--- src/rtl/ifu_pkg.sv ---
// Shared types for the instruction fetch unit: reset PC, controller states and fetch-queue entry.
package ifu_pkg;

    localparam logic [31:0] RESET_PC_DEFAULT = 32'hBFC0_0000;
    localparam int unsigned INST_W           = 128;

    typedef enum logic [1:0] {
        ST_REQ  = 2'd0,
        ST_WAIT = 2'd1,
        ST_FULL = 2'd2,
        ST_HALT = 2'd3
    } fetch_state_e;

    typedef struct packed {
        logic [31:0]       pc;
        logic [INST_W-1:0] inst;
        logic [3:0]        mask;
        logic              exc;
    } fetch_entry_t;

    // Valid-instruction mask for a line entered at word offset word_off.
    function automatic logic [3:0] offset_mask(input logic [1:0] word_off);
        return 4'(4'b1111 << word_off);
    endfunction

endpackage

--- src/rtl/ifu_fetch_queue.sv ---
// Synchronous FIFO of fetched lines with flush and occupancy count; head is zero while empty.
module ifu_fetch_queue
    import ifu_pkg::*;
#(
    parameter int unsigned DEPTH = 4
) (
    input  logic                   clk,
    input  logic                   rst_n,
    input  logic                   flush,
    input  logic                   push,
    input  fetch_entry_t           push_data,
    input  logic                   pop,
    output fetch_entry_t           head,
    output logic                   valid,
    output logic [$clog2(DEPTH):0] count
);

    localparam int unsigned PTR_W = (DEPTH > 1) ? $clog2(DEPTH) : 1;
    localparam int unsigned CNT_W = $clog2(DEPTH) + 1;
    localparam logic [CNT_W-1:0] DEPTH_C = CNT_W'(DEPTH);

    fetch_entry_t     mem_q [DEPTH];
    fetch_entry_t     mem_d [DEPTH];
    logic [PTR_W-1:0] wr_q, wr_d, rd_q, rd_d;
    logic [CNT_W-1:0] cnt_q, cnt_d;
    logic             do_push, do_pop;

    always_comb begin
        mem_d   = mem_q;
        wr_d    = wr_q;
        rd_d    = rd_q;
        cnt_d   = cnt_q;
        do_pop  = pop && (cnt_q != '0);
        do_push = push && ((cnt_q != DEPTH_C) || do_pop);
        // Flush wins over any push or pop in the same cycle.
        if (flush) begin
            wr_d  = '0;
            rd_d  = '0;
            cnt_d = '0;
        end else begin
            if (do_push) begin
                mem_d[wr_q] = push_data;
                wr_d        = wr_q + PTR_W'(1);
            end
            if (do_pop) begin
                rd_d = rd_q + PTR_W'(1);
            end
            cnt_d = cnt_q + CNT_W'(do_push) - CNT_W'(do_pop);
        end
    end

    always_ff @(posedge clk or negedge rst_n) begin
        if (!rst_n) begin
            for (int i = 0; i < int'(DEPTH); i++) begin
                mem_q[i] <= '0;
            end
            wr_q  <= '0;
            rd_q  <= '0;
            cnt_q <= '0;
        end else begin
            mem_q <= mem_d;
            wr_q  <= wr_d;
            rd_q  <= rd_d;
            cnt_q <= cnt_d;
        end
    end

    assign valid = (cnt_q != '0);
    assign head  = valid ? mem_q[rd_q] : '0;
    assign count = cnt_q;

endmodule

--- src/rtl/ifu_fetch_ctrl.sv ---
// Instruction fetch controller: issues line requests to the icache and queues returned lines for decode.
// Optional stall counter enabled by defining IFU_PERF_CNT_EN.
module ifu_fetch_ctrl
    import ifu_pkg::*;
#(
    parameter logic [31:0] RESET_PC = RESET_PC_DEFAULT,
    parameter int unsigned FQ_DEPTH = 4
) (
    input  logic              clk,
    input  logic              rst,
    output logic              inst_req,
    output logic              inst_wr,
    output logic [1:0]        inst_size,
    output logic [31:0]       inst_wdata,
    output logic              inst_hasException,
    output logic [7:0]        inst_index,
    output logic [19:0]       inst_tag,
    output logic              inst_unCache,
    input  logic              inst_index_ok,
    input  logic              inst_data_ok,
    input  logic [INST_W-1:0] inst_rdata,
    input  logic              redirect_valid,
    input  logic [31:0]       redirect_pc,
    output logic              out_valid,
    input  logic              out_ready,
    output logic [31:0]       out_pc,
    output logic [INST_W-1:0] out_inst,
    output logic [3:0]        out_mask,
    output logic              out_exc,
    output logic [31:0]       perf_stall_cnt
);

    localparam int unsigned CNT_W = $clog2(FQ_DEPTH) + 1;
    localparam logic [CNT_W-1:0] DEPTH_C = CNT_W'(FQ_DEPTH);

    fetch_state_e     state_q, state_d;
    logic [31:0]      pc_q, pc_d, req_pc_q, req_pc_d;
    logic             discard_q, discard_d;
    logic             inst_req_q, inst_req_d;
    logic             accept, push_ok;
    logic             fq_push, fq_pop, fq_flush, fq_valid;
    fetch_entry_t     fq_wdata, fq_head;
    logic [CNT_W-1:0] fq_count, count_nxt;

    ifu_fetch_queue #(
        .DEPTH (FQ_DEPTH)
    ) u_queue (
        .clk       (clk),
        .rst_n     (rst),
        .flush     (fq_flush),
        .push      (fq_push),
        .push_data (fq_wdata),
        .pop       (fq_pop),
        .head      (fq_head),
        .valid     (fq_valid),
        .count     (fq_count)
    );

    assign accept = inst_req_q && inst_index_ok;
    assign fq_pop = fq_valid && out_ready;

    always_comb begin
        state_d   = state_q;
        pc_d      = pc_q;
        req_pc_d  = req_pc_q;
        discard_d = discard_q && !inst_data_ok;
        fq_push   = 1'b0;
        fq_wdata  = '0;
        fq_flush  = 1'b0;
        push_ok   = 1'b0;
        count_nxt = fq_count;

        if (redirect_valid) begin
            // A line still owed by the icache must be swallowed before the new pc is fetched.
            fq_flush  = 1'b1;
            pc_d      = redirect_pc;
            state_d   = ST_REQ;
            discard_d = (discard_q && !inst_data_ok)
                      || (state_q == ST_WAIT && !inst_data_ok)
                      || accept;
        end else begin
            case (state_q)
                ST_REQ: begin
                    if (discard_q) begin
                        state_d = ST_REQ;
                    end else if (pc_q[1:0] != 2'b00) begin
                        if (fq_count < DEPTH_C) begin
                            fq_push       = 1'b1;
                            fq_wdata.pc   = pc_q;
                            fq_wdata.exc  = 1'b1;
                            state_d       = ST_HALT;
                        end else begin
                            state_d = ST_FULL;
                        end
                    end else if (fq_count >= DEPTH_C) begin
                        state_d = ST_FULL;
                    end else if (accept) begin
                        state_d  = ST_WAIT;
                        req_pc_d = pc_q;
                        pc_d     = {pc_q[31:4] + 28'd1, 4'b0000};
                    end
                end
                ST_WAIT: begin
                    if (inst_data_ok) begin
                        fq_push       = 1'b1;
                        fq_wdata.pc   = req_pc_q;
                        fq_wdata.inst = inst_rdata;
                        fq_wdata.mask = offset_mask(req_pc_q[3:2]);
                        state_d       = ST_REQ;
                    end
                end
                ST_FULL: begin
                    if (fq_count < DEPTH_C) begin
                        state_d = ST_REQ;
                    end
                end
                ST_HALT: begin
                    state_d = ST_HALT;
                end
            endcase
        end

        // Request flop is computed from next-cycle state so it lines up with state_q in REQ.
        push_ok = fq_push && ((fq_count < DEPTH_C) || fq_pop);
        if (fq_flush) begin
            count_nxt = '0;
        end else begin
            count_nxt = fq_count + CNT_W'(push_ok) - CNT_W'(fq_pop);
        end
        inst_req_d = (state_d == ST_REQ) && !discard_d
                   && (pc_d[1:0] == 2'b00) && (count_nxt < DEPTH_C);
    end

    always_ff @(posedge clk or negedge rst) begin
        if (!rst) begin
            state_q    <= ST_REQ;
            pc_q       <= RESET_PC;
            req_pc_q   <= '0;
            discard_q  <= 1'b0;
            inst_req_q <= 1'b0;
        end else begin
            state_q    <= state_d;
            pc_q       <= pc_d;
            req_pc_q   <= req_pc_d;
            discard_q  <= discard_d;
            inst_req_q <= inst_req_d;
        end
    end

`ifdef IFU_PERF_CNT_EN
    logic [31:0] perf_q, perf_d;

    always_comb begin
        perf_d = perf_q;
        if (state_q == ST_FULL || (state_q == ST_WAIT && !inst_data_ok)) begin
            perf_d = perf_q + 32'd1;
        end
    end

    always_ff @(posedge clk or negedge rst) begin
        if (!rst) begin
            perf_q <= '0;
        end else begin
            perf_q <= perf_d;
        end
    end

    assign perf_stall_cnt = perf_q;
`else
    assign perf_stall_cnt = '0;
`endif

    assign inst_req          = inst_req_q;
    assign inst_wr           = 1'b0;
    assign inst_size         = 2'b10;
    assign inst_wdata        = '0;
    assign inst_hasException = 1'b0;
    assign inst_index        = pc_q[11:4];
    assign inst_tag          = pc_q[31:12];
    assign inst_unCache      = (pc_q[31:29] == 3'b101);

    assign out_valid = fq_valid;
    assign out_pc    = fq_head.pc;
    assign out_inst  = fq_head.inst;
    assign out_mask  = fq_head.mask;
    assign out_exc   = fq_head.exc;

endmodule

--- config.mk ---
export PLATFORM = ihp-sg13g2
export DESIGN_NAME = ifu_fetch_ctrl
export DESIGN_NICKNAME = d
export VERILOG_FILES = /design/src/rtl/ifu_pkg.sv /design/src/rtl/ifu_fetch_queue.sv /design/src/rtl/ifu_fetch_ctrl.sv
export SDC_FILE = /design/constraint.sdc
export NUM_CORES = 1
export LEC_CHECK = 0
export BUFFER_PORTS_ARGS = -buffer_cell sg13g2_buf_2
export CAP_MARGIN = 10
export CORE_MARGIN = 22
export CORE_UTILIZATION = 45
export CTS_BUF_LIST = sg13g2_buf_16
export DETAILED_ROUTE_END_ITERATION = 10
export PLACE_DENSITY = 0.77
export SYNTH_ARGS = -nofsm -noshare
export SYNTH_HDL_FRONTEND = slang
export SYNTH_SLANG_ARGS = --single-unit
export TNS_END_PERCENT = 5
--- constraint.sdc ---
create_clock -name clk -period 1.4 [get_ports clk]
set_input_delay 0.21 -clock clk [delete_from_list [all_inputs] [get_ports clk]]
set_output_delay 0.21 -clock clk [all_outputs]
set_load 0.1 [all_outputs]
==> results of run 1 <==
[where the power goes]
part / switching, mW / total [mW] / internal, mW
Sequential: 1.34 / 34.6 / 33.3
Clock: 6.30 / 18.0 / 11.7
Combinational: 7.74 / 17.4 / 9.63
[metal layers]
metal,vias to the layer above,GRT usage,part of all wire
Metal1,13710,-,-
Metal2,13990,0.2646,0.53
Metal3,895,0.1724,0.44
Metal4,4,0.001033,0.034
Metal5,-,0,0.000069
[sequential cells by signal, indices dropped and copies added, names as in the netlist]
register and count:
u_queue.wr_q 2, pc_q 32, u_queue.count 3, inst_req 1
u_queue.rd_q 2, req_pc_q 32, discard_q 1, u_queue.mem_q 660
state_q 2
[kinds of logic after synthesis]
logic type | synth area share
multiplexers | 0.1062
AO/OA/AOI/OAI | 0.1057
AND/OR/NAND/NOR | 0.1495
XOR/XNOR | 0.005835
flip-flops | 0.5568
other | 0.0002244
buffers and inverters | 0.07586
[area by class of cell]
type / instances / area share
Clock buffer: 113 / 0.05712
Inverter: 17 / 0.001193
Timing Repair Buffer: 1217 / 0.2622
Sequential cell: 735 / 0.4014
Multi-Input combinational cell: 2082 / 0.2726
Clock inverter: 1 / 0.00006066
Tie cell: 68 / 0.005500
[worst max-delay path, stage by stage, from the launching register on]
cell and delay, ns:
dfrbpq_2 0.22, buf_16 0.10, buf_16 0.08, buf_1 0.10, mux4_1 0.25, nor2b_2 0.19, buf_16 0.12
[what timing repair did]
item	CTS	global route
hold endpoints to repair	30	164
hold buffers	30	58
setup buffers	12	26
endpoints found under the setup margin	868	886
gates resized for setup	280	169
cloned	0	0
pin swaps	9	103
[final timing paths]
| path | endpoint | slack (ns) | cells after the start |
|---|---|---|---|
| min | u_queue.mem_q[52]$_DFFE_PN0P_ | 0.1 | 3 |
| max | out_inst[94] | -0.23 | 6 |
| min reg2reg | req_pc_q[1]$_DFFE_PN0P_ | 0.27 | 1 |
| min in group asynchronous | u_queue.mem_q[254]$_DFFE_PN0P_ | 0.26 | 3 |
| max reg2reg | u_queue.mem_q[73]$_DFFE_PN0P_ | -0.20 | 9 |
| max in group asynchronous | u_queue.mem_q[437]$_DFFE_PN0P_ | 0.57 | 6 |
[cells in the final DEF (no fill, tap or decap), drive strengths merged]
cell type,instances
xnor2,15
xor2,11
nor3,10
tielo,67
and2,6
or2,4
and3,2
nand3b,3
nor2,153
tiehi,1
dfrbpq,735
mux4,165
a21oi,138
mux2,32
nand4,16
inv,18
or4,5
dlygate4sd3,88
or3,2
a21o,3
nand2b,529
nor2b,171
a221oi,4
nand2,184
buf,1242
a22oi,34
o21ai,564
nand3,17
and4,4
nor4,10
[per-stage QoR]
step	total power [mW]	worst slack [ns]	TNS, ns	area, um2
4_1_cts	68.78	-0.3155	-123.33	86990
3_5_place_dp	49.74	-0.4184	-104.51	79570
3_3_place_gp	49.33	-0.2178	-66.11	79540
2_1_floorplan	43.90	-0.4413	-67.78	65300
5_1_grt	71.73	-0.4323	-194.75	89730
6_report	69.99	-0.2261	-84.60	89730
==> impl_metrics.toml, run 1 <==
[sta]
fin_crit_sh = 1.161
rsz0062_at_grt = "true"
hold_slack_ns = 0.09635
relSlewSlack = 0.8745
setup-violations-final = 846
clock_skew_ns = 0.02914
drv_fanout = 1
fmax_mhz = 615.0
slew_violations = 0
hold_viol = 0
finalWorstSetupSlack_ns = -0.2261
min_period_ns = 1.626
worst_slew_pin_slew_ns = 0.3148

[cts]
cts-htree-levels = 4
cts_tree = "built"
clk_pin_slew_worst_paths_ns = 0.02
cts_buffers = 109
insertion_delay_ns = 0.37
clockBufferDepth = 3
cts_root_buf = "buf_16"
cts.sinks = 735

[logic_synthesis]
yosysTopAreaCell = "dfrbpq_1"
syn_inst = 3256
yosysTopAreaCellShare = 0.5568
yosysUniqueCellTypes = 35
yosysWarnings = 1
syn_area_um2 = 64670
ys_ff_latch = 735
yosysMostFrequentCell = "dfrbpq_1"
ys_seq_area_frac = 0.5568
synth_area_leaders = "dfrbpq_1 (56%), mux4_1 (9.7%), o21ai_1 (7.9%)"
ys.flop_type = "dfrbpq_1"
avgSynthCellArea_um2 = 19.86
yosys-top-cells-count = "dfrbpq_1 (735), o21ai_1 (564), nand2b_1 (529), buf_1 (252), nand2_1 (184)"

[drt]
final_antenna_net_count = 0
wl_mm = 158.5
viasPerCell = 6.755
wl_metal4_mm = 5.464
wl_per_cell_um = 37.45
drc = 0
metal2_length_mm = 84.03
drtIter0Drc = 1648
firstDrtPassIters = 4
wl_metal3_mm = 69.02
vias = 28600

[worst_setup_path]
reg2reg_from = "u_queue.count[2]$_DFF_PN0_"
worstPathRequired_ns = 1.19
cp-end-kind = "output port"
crit_start = "u_queue.rd_q[0]$_DFFE_PN0P_"
crit_path_start_kind = "register"
crit_arrival_ns = 1.42
worstSetupPathType = "reg2out"
cp_max_fo = 7

[run_status]
outcome = "finished with violations"
violations = "max-fanout violations, negative setup slack"

[die]
coreArea_um2 = 143200
placementRows = 100
pin_count = 430
initial_core_util = 0.4518
taps = 0
die_w_um = 423.1
die_h_um = 423.1
fp.dieArea_um2 = 179000

[place]
place_hpwl_mm = 113.0
gp_congestion = 0.5490
port_buffers = 361
dp_cells = 3995

[layout]
final_nets = 4396
syn2layout_area_growth_pct = 38.75
drive_above_1_share = 0.2875
n_fill_cell = 6056
final_util = 0.6268
seqCellArea_um2 = 36020
stdcell_count = 4233
multi_input_area_um2 = 24460
antenna_cells_inserted = 0

[power]
power_leakage_nw = 4432
power_density_nw_per_um2 = 780.0
peakVddDrop_uv = 28150

[global_route]
grt_overflow = 0
grt_pass1_wl_mm = 226.8
antenna_found_initial = 0
grt_pass1_vias = 29060
grt_max_degree = 17
grt_use_total = 0.1073

[hold_path]
hold_start = "inst_rdata[47]"
hold_path_class = "in2reg"

[run]
max_cap_violations = 0
(Power assumes the default switching activity.)
==> inputs of run 2 (changes only) <==
--- a/config.mk
+++ b/config.mk
@@ -14,5 +14,6 @@
 export PLACE_DENSITY = 0.77
 export SYNTH_ARGS = -nofsm -noshare
 export SYNTH_HDL_FRONTEND = slang
+export SYNTH_HIERARCHICAL = 1
 export SYNTH_SLANG_ARGS = --single-unit
 export TNS_END_PERCENT = 5
==> impl_metrics.toml, run 2 <==
[drt]
firstDrtPassIters = 7
final_antenna_net_count = 0
wl_metal3_mm = 60.51
metal2_length_mm = 72.79
drc = 0
wl_mm = 134.9
wl_metal4_mm = 1.572
vias = 22460
wl_per_cell_um = 40.44
drtIter0Drc = 977
viasPerCell = 6.733

[sta]
setup-violations-final = 824
finalWorstSetupSlack_ns = -0.2644
fmax_mhz = 600.8
relSlewSlack = 0.8837
hold_viol = 0
slew_violations = 0
hold_slack_ns = 0.05285
fin_tns_setup_ns = -112.53
fin_crit_sh = 1.189
worst_slew_pin_slew_ns = 0.2916
clock_skew_ns = 0.03322
rsz0062_at_grt = "true"
min_period_ns = 1.664
drv_fanout = 1

[power]
p_comb_frac = 0.117
intPower_mw = 46.04
peakVddDrop_uv = 21950
power_density_nw_per_um2 = 655.6
power_leakage_nw = 4538
clockPowerShare = 0.319
p_sw_mw = 9.803
pwr-share-seq = 0.564
swShare = 0.1755

[layout]
stdcell_count = 3335
final_area_um2 = 85190
syn2layout_area_growth_pct = 32.41
layout_common_cells = "dfrbpq_1 (731), mux2_1 (686), buf_16 (337)"
largest-register = "u_queue/mem_q"
top_regs = "u_queue/mem_q x660, pc_q x32, req_pc_q x32"
final_common_cell = "dfrbpq_1"
final_nets = 3498
drive_above_1_share = 0.2939
antenna_cells_inserted = 0
largest_register_ffs = 660
n_fill_cell = 6084

[die]
taps = 0
placementRows = 99
pin_count = 430
coreArea_um2 = 141400
initial_core_util = 0.4551
die_w_um = 422.1
die_h_um = 422.1
fp.dieArea_um2 = 178200

[hold_path]
hold_path_class = "in2reg"
hold_depth = 3

[cts]
cts_tree = "built"
cts-htree-levels = 4
clockBufferDepth = 3
cts_buffers = 109
cts_root_buf = "buf_16"
insertion_delay_ns = 0.37
cts.sinks = 735
clk_pin_slew_worst_paths_ns = 0.02

[place]
post-place-ws_ns = -0.3669
gp_congestion = 0.5730
port_buffers = 361
place_hpwl_mm = 102.1
dp_cells = 3155
placed_area_um2 = 76950

[logic_synthesis]
syn_inst = 2490
yosysTopAreaCell = "dfrbpq_1"
ys.flop_type = "dfrbpq_1"
yosys-top-cells-count = "dfrbpq_1 (735), mux2_1 (686), and2_1 (298), mux4_1 (165), buf_1 (143)"
yosysUniqueCellTypes = 41
synth_comb_area_leader = "multiplexers"
yosysTopAreaCellShare = 0.5596
synth_compound_area_frac = 0.01279
synthXorXnorAreaFrac = 0.005640
yosysMostFrequentCell = "dfrbpq_1"
syn_area_um2 = 64340
synth.area.mux_share = 0.2912
synth_simple_gate_area_share = 0.06624
ys_seq_area_frac = 0.5596
yosysWarnings = 4
synth_area_leaders = "dfrbpq_1 (56%), mux2_1 (19%), mux4_1 (9.8%)"
avgSynthCellArea_um2 = 25.84
ys_ff_latch = 735

[worst_setup_path]
crit_arrival_ns = 1.91
path_buf_inv = 6
max_stage_delay_ns = 0.20
worstPathCellList = "buf_1 > nand2b_1 > or3_1 > nand2_2 > o21ai_1 > nor4_2 > buf_2 > buf_8 > buf_16 > buf_16 > buf_1 > mux2_1"
reg2regPathDepth = 12
worstPathRequired_ns = 1.65
crit_path_start_kind = "register"
cp_max_fo = 8
cp_slowest_cell = "nor4_2"
cpLargestDelayFamily = "simple AND/OR/NAND/NOR gates"
cp.depth = 12
worstSetupPathType = "reg2reg"
cp-end-kind = "register"

[global_route]
use_metal2 = 0.2306
antenna_found_initial = 0
grt_max_degree = 17
grt_use_total = 0.09549
grt_pass1_wl_mm = 198.8
grt_overflow = 0
use_metal4 = 0.001175
grt_pass1_vias = 24770
busiest_layer = "Metal2"
use_metal3 = 0.1572

[run_status]
violations = "max-fanout violations, negative setup slack"
outcome = "finished with violations"

[run]
max_cap_violations = 0
==> run 2: worst paths after layout <==
path,from,to,slack (ns)
min in group asynchronous,rst,u_queue/mem_q[610]$_DFFE_PN0P_,0.17
setup / recovery,state_q[1]$_DFF_PN0_,u_queue/mem_q[543]$_DFFE_PN0P_,-0.26
max in group asynchronous,rst,u_queue/mem_q[141]$_DFFE_PN0P_,0.45
hold / removal,redirect_pc[3],pc_q[3]$_DFFE_PN0P_,0.05
setup reg to reg,state_q[1]$_DFF_PN0_,u_queue/mem_q[543]$_DFFE_PN0P_,-0.26
hold reg to reg,req_pc_q[0]$_DFFE_PN0P_,req_pc_q[0]$_DFFE_PN0P_,0.28
==> run 2: timing repair <==
action	in CTS	in global routing
endpoints found under the hold margin	23	16
setup buffers	8	25
gates resized for setup	288	73
setup endpoints to repair	825	825
hold buffers	23	10
pin swaps	46	16
==> run 2: area by class of cell <==
class / count / area [um2] / share of cell area
Clock buffer: 113 / 5126 / 0.06017
Clock inverter: 1 / 5.443 / 0.00006389
Multi-Input combinational cell: 1427 / 24440 / 0.2869
Tie cell: 68 / 493.5 / 0.005793
Inverter: 40 / 230.4 / 0.002705
Sequential cell: 735 / 36010 / 0.4227
Timing Repair Buffer: 951 / 18880 / 0.2216
==> run 2: worst register-to-register path: stages (launching register included) <==
cell      delay, ns
dfrbpq_1       0.18
buf_1          0.08
nand2b_1       0.12
or3_1          0.19
nand2_2        0.06
o21ai_1        0.09
nor4_2         0.20
buf_2          0.13
buf_8          0.09
buf_16         0.09
buf_16         0.08
buf_1          0.09
mux2_1         0.18
==> run 2: power groups by stage <==
stage	registers, mW	logic (mW)	clock network (mW)
after floorplan	31.5	4.02	0
after global placement	31.6	5.75	0
after detailed placement	31.7	5.89	0
after CTS	31.5	6.23	17.9
after global routing	31.6	6.90	18.6
final	31.5	6.53	17.8
==> run 2: stage by stage <==
stage	power, mW	utilization
final	55.85	0.6026
after global routing	57.12	0.6026
after CTS	55.60	0.5947
after detailed placement	37.63	0.5444
after global placement	37.39	0.5443
after floorplan	35.53	-
==> run 2: cell families (layout without fill, tap and decap cells) <==
| kind of cell | count (synthesis) | after routing |
|---|---|---|
| XOR/XNOR | 25 | 25 |
| buffers and inverters | 326 | 1105 |
| AND/OR/NAND/NOR | 466 | 466 |
| AO/OA/AOI/OAI | 85 | 85 |
| flip-flops | 735 | 735 |
| other | 2 | 68 |
| multiplexers | 851 | 851 |
==> run 2: layer usage <==
metal   share of wire  vias to the layer above
Metal3           0.45                      257
Metal2           0.54                    10960
Metal4          0.012                        2
Metal1              -                    11240
Metal5      0.0000074                        -
==> inputs of run 3 (changes only) <==
--- a/config.mk
+++ b/config.mk
@@ -7,11 +7,13 @@
 export LEC_CHECK = 0
 export BUFFER_PORTS_ARGS = -buffer_cell sg13g2_buf_2
 export CAP_MARGIN = 10
+export CORE_ASPECT_RATIO = 1.75
 export CORE_MARGIN = 22
-export CORE_UTILIZATION = 45
+export CORE_UTILIZATION = 38
 export CTS_BUF_LIST = sg13g2_buf_16
 export DETAILED_ROUTE_END_ITERATION = 10
-export PLACE_DENSITY = 0.77
+export PLACE_DENSITY = 0.68
+export SLEW_MARGIN = 10
 export SYNTH_ARGS = -nofsm -noshare
 export SYNTH_HDL_FRONTEND = slang
 export SYNTH_HIERARCHICAL = 1
==> impl_metrics.toml, run 3 (synthesized netlist as in run 2, its figures left out) <==
[drt]
wl_mm = 132.1
firstDrtPassIters = 5
wl_per_cell_um = 39.76
final_antenna_net_count = 0
vias = 21490
wl_metal3_mm = 58.58
viasPerCell = 6.467
drtIter0Drc = 811
drc = 0
wl_metal4_mm = 1.413
metal2_length_mm = 72.09

[power]
peakVddDrop_uv = 21630
power_density_nw_per_um2 = 654.2
totalPowerFinal_mw = 55.67
power_leakage_nw = 6153

[cts]
cts.sinks = 735
clk_pin_slew_worst_paths_ns = 0.02
cts_tree = "built"
insertion_delay_ns = 0.37
clockBufferDepth = 3
cts_buffers = 109
cts_root_buf = "buf_16"
cts-htree-levels = 4

[layout]
drive_above_1_share = 0.2995
top_regs = "u_queue/mem_q x660, pc_q x32, req_pc_q x32"
syn2layout_area_growth_pct = 32.26
final_nets = 3485
antenna_cells_inserted = 0
final_common_cell = "dfrbpq_1"
n_fill_cell = 8357
layout_common_cells = "dfrbpq_1 (730), mux2_1 (686), buf_16 (334)"
multi_input_area_um2 = 24500
seqCellArea_um2 = 36020
largest-register = "u_queue/mem_q"
final_area_um2 = 85100
largest_register_ffs = 660

[global_route]
grt_pass1_wl_mm = 194.6
antenna_found_initial = 1
grt_overflow = 0
grt_pass1_vias = 24130
grt_use_total = 0.08201
grt_max_degree = 17

[sta]
hold_viol = 0
finalWorstSetupSlack_ns = -0.2063
min_period_ns = 1.606
setup-violations-final = 821
drv_fanout = 1
clock_skew_ns = 0.02126
rsz0062_at_grt = "true"
fmax_mhz = 622.5
worst_slew_pin_slew_ns = 0.2993
slew_violations = 0
fin_crit_sh = 1.147
relSlewSlack = 0.8806

[hold_path]
hold_path_class = "in2reg"

[die]
taps = 0
initial_core_util = 0.3833
fp.dieArea_um2 = 208900
placementRows = 143
pin_count = 430
die_h_um = 588.3
coreArea_um2 = 167900
die_w_um = 355.1

[place]
gp_congestion = 0.5649
port_buffers = 361
place_hpwl_mm = 103.2
placed_area_um2 = 77390

[worst_setup_path]
worstSetupPathType = "reg2out"
worstPathCellList = "buf_2 > buf_8 > buf_16 > mux4_1 > and2_2 > buf_16"
rrSetupSlack_ns = -0.19
cp_common_cell = "buf_16"
max_stage_delay_ns = 0.29
worstPathRequired_ns = 1.19
cp-end-kind = "output port"
cp_max_fo = 8
crit_path_start_kind = "register"
cp_slowest_cell = "mux4_1"
crit_arrival_ns = 1.40

[run_status]
outcome = "finished with violations"
violations = "max-fanout violations, negative setup slack"

[run]
max_cap_violations = 0
## run 3: changes by cell type in the layout (fill, tap and decap cells not counted), moves of 2 or more
cell / previous run / this run
buf_16: 337 / 334
buf_2: 300 / 279
buf_8: 138 / 140
buf_4: 48 / 56
and2_2: 133 / 159
and2_1: 165 / 139
## run 3: path summary, 6_finish.rpt
check | from | cells past startpoint | endpoint
setup / recovery | u_queue/rd_q[0]$_DFFE_PN0P_ | 6 | out_pc[31]
hold / removal | inst_rdata[13] | 3 | u_queue/mem_q[513]$_DFFE_PN0P_
setup reg to reg | state_q[0]$_DFF_PN0_ | 10 | u_queue/mem_q[645]$_DFFE_PN0P_
hold reg to reg | req_pc_q[0]$_DFFE_PN0P_ | 1 | req_pc_q[0]$_DFFE_PN0P_
max in group asynchronous | rst | 6 | u_queue/mem_q[633]$_DFFE_PN0P_
min in group asynchronous | rst | 2 | u_queue/mem_q[530]$_DFFE_PN0P_
## run 3: power by group
part / total (mW) / internal [mW] / switching [mW]
clock network: 17.8 / 11.7 / 6.10
registers: 31.5 / 30.9 / 0.608
logic: 6.39 / 3.42 / 2.96
total: 55.7 / 46.0 / 9.67
## run 3: worst max-delay path, delay by kind of cell, from the launching register on
kind,cells,cell delay [ns]
simple gates,1,0.18
buf+inv,4,0.37
flops,1,0.20
mux,1,0.29
## run 3: repair_timing
action | in CTS | in global routing
setup buffers | 8 | 15
setup endpoints to repair | 826 | 848
pin swaps | 78 | 26
hold buffers | 29 | 4
resized for setup | 306 | 50
endpoints found under the hold margin | 29 | 4
## run 3: layer usage
layer	vias up	share of wire	GRT usage
Metal1	11190	-	-
Metal2	10120	0.55	0.2028
Metal3	176	0.44	0.1314
Metal4	0	0.011	0.0008067
Metal5	-	0	0
## run 3: cell type report
type,instances,share of cell area
multi-input combinational,1427,0.2879
tie,68,0.005799
clock buffer,113,0.06023
timing repair buffer,938,0.2201
clock inverter,1,0.00006396
sequential,735,0.4232
inverter,40,0.002708
## run 3: through the flow
stage	hold slack (ns)	setup TNS, ns	util	cells	worst slack [ns]
2_1_floorplan	0.2549	-172.05	-	2556	-0.3299
3_3_place_gp	0.2642	-96.23	0.4608	3148	-0.2631
3_5_place_dp	0.2691	-104.35	0.4610	3153	-0.2322
4_1_cts	0.004412	-110.25	0.5035	3304	-0.3484
5_1_grt	0.008205	-192.12	0.5069	3322	-0.3891
6_report	0.1479	-102.78	0.5069	3322	-0.2063
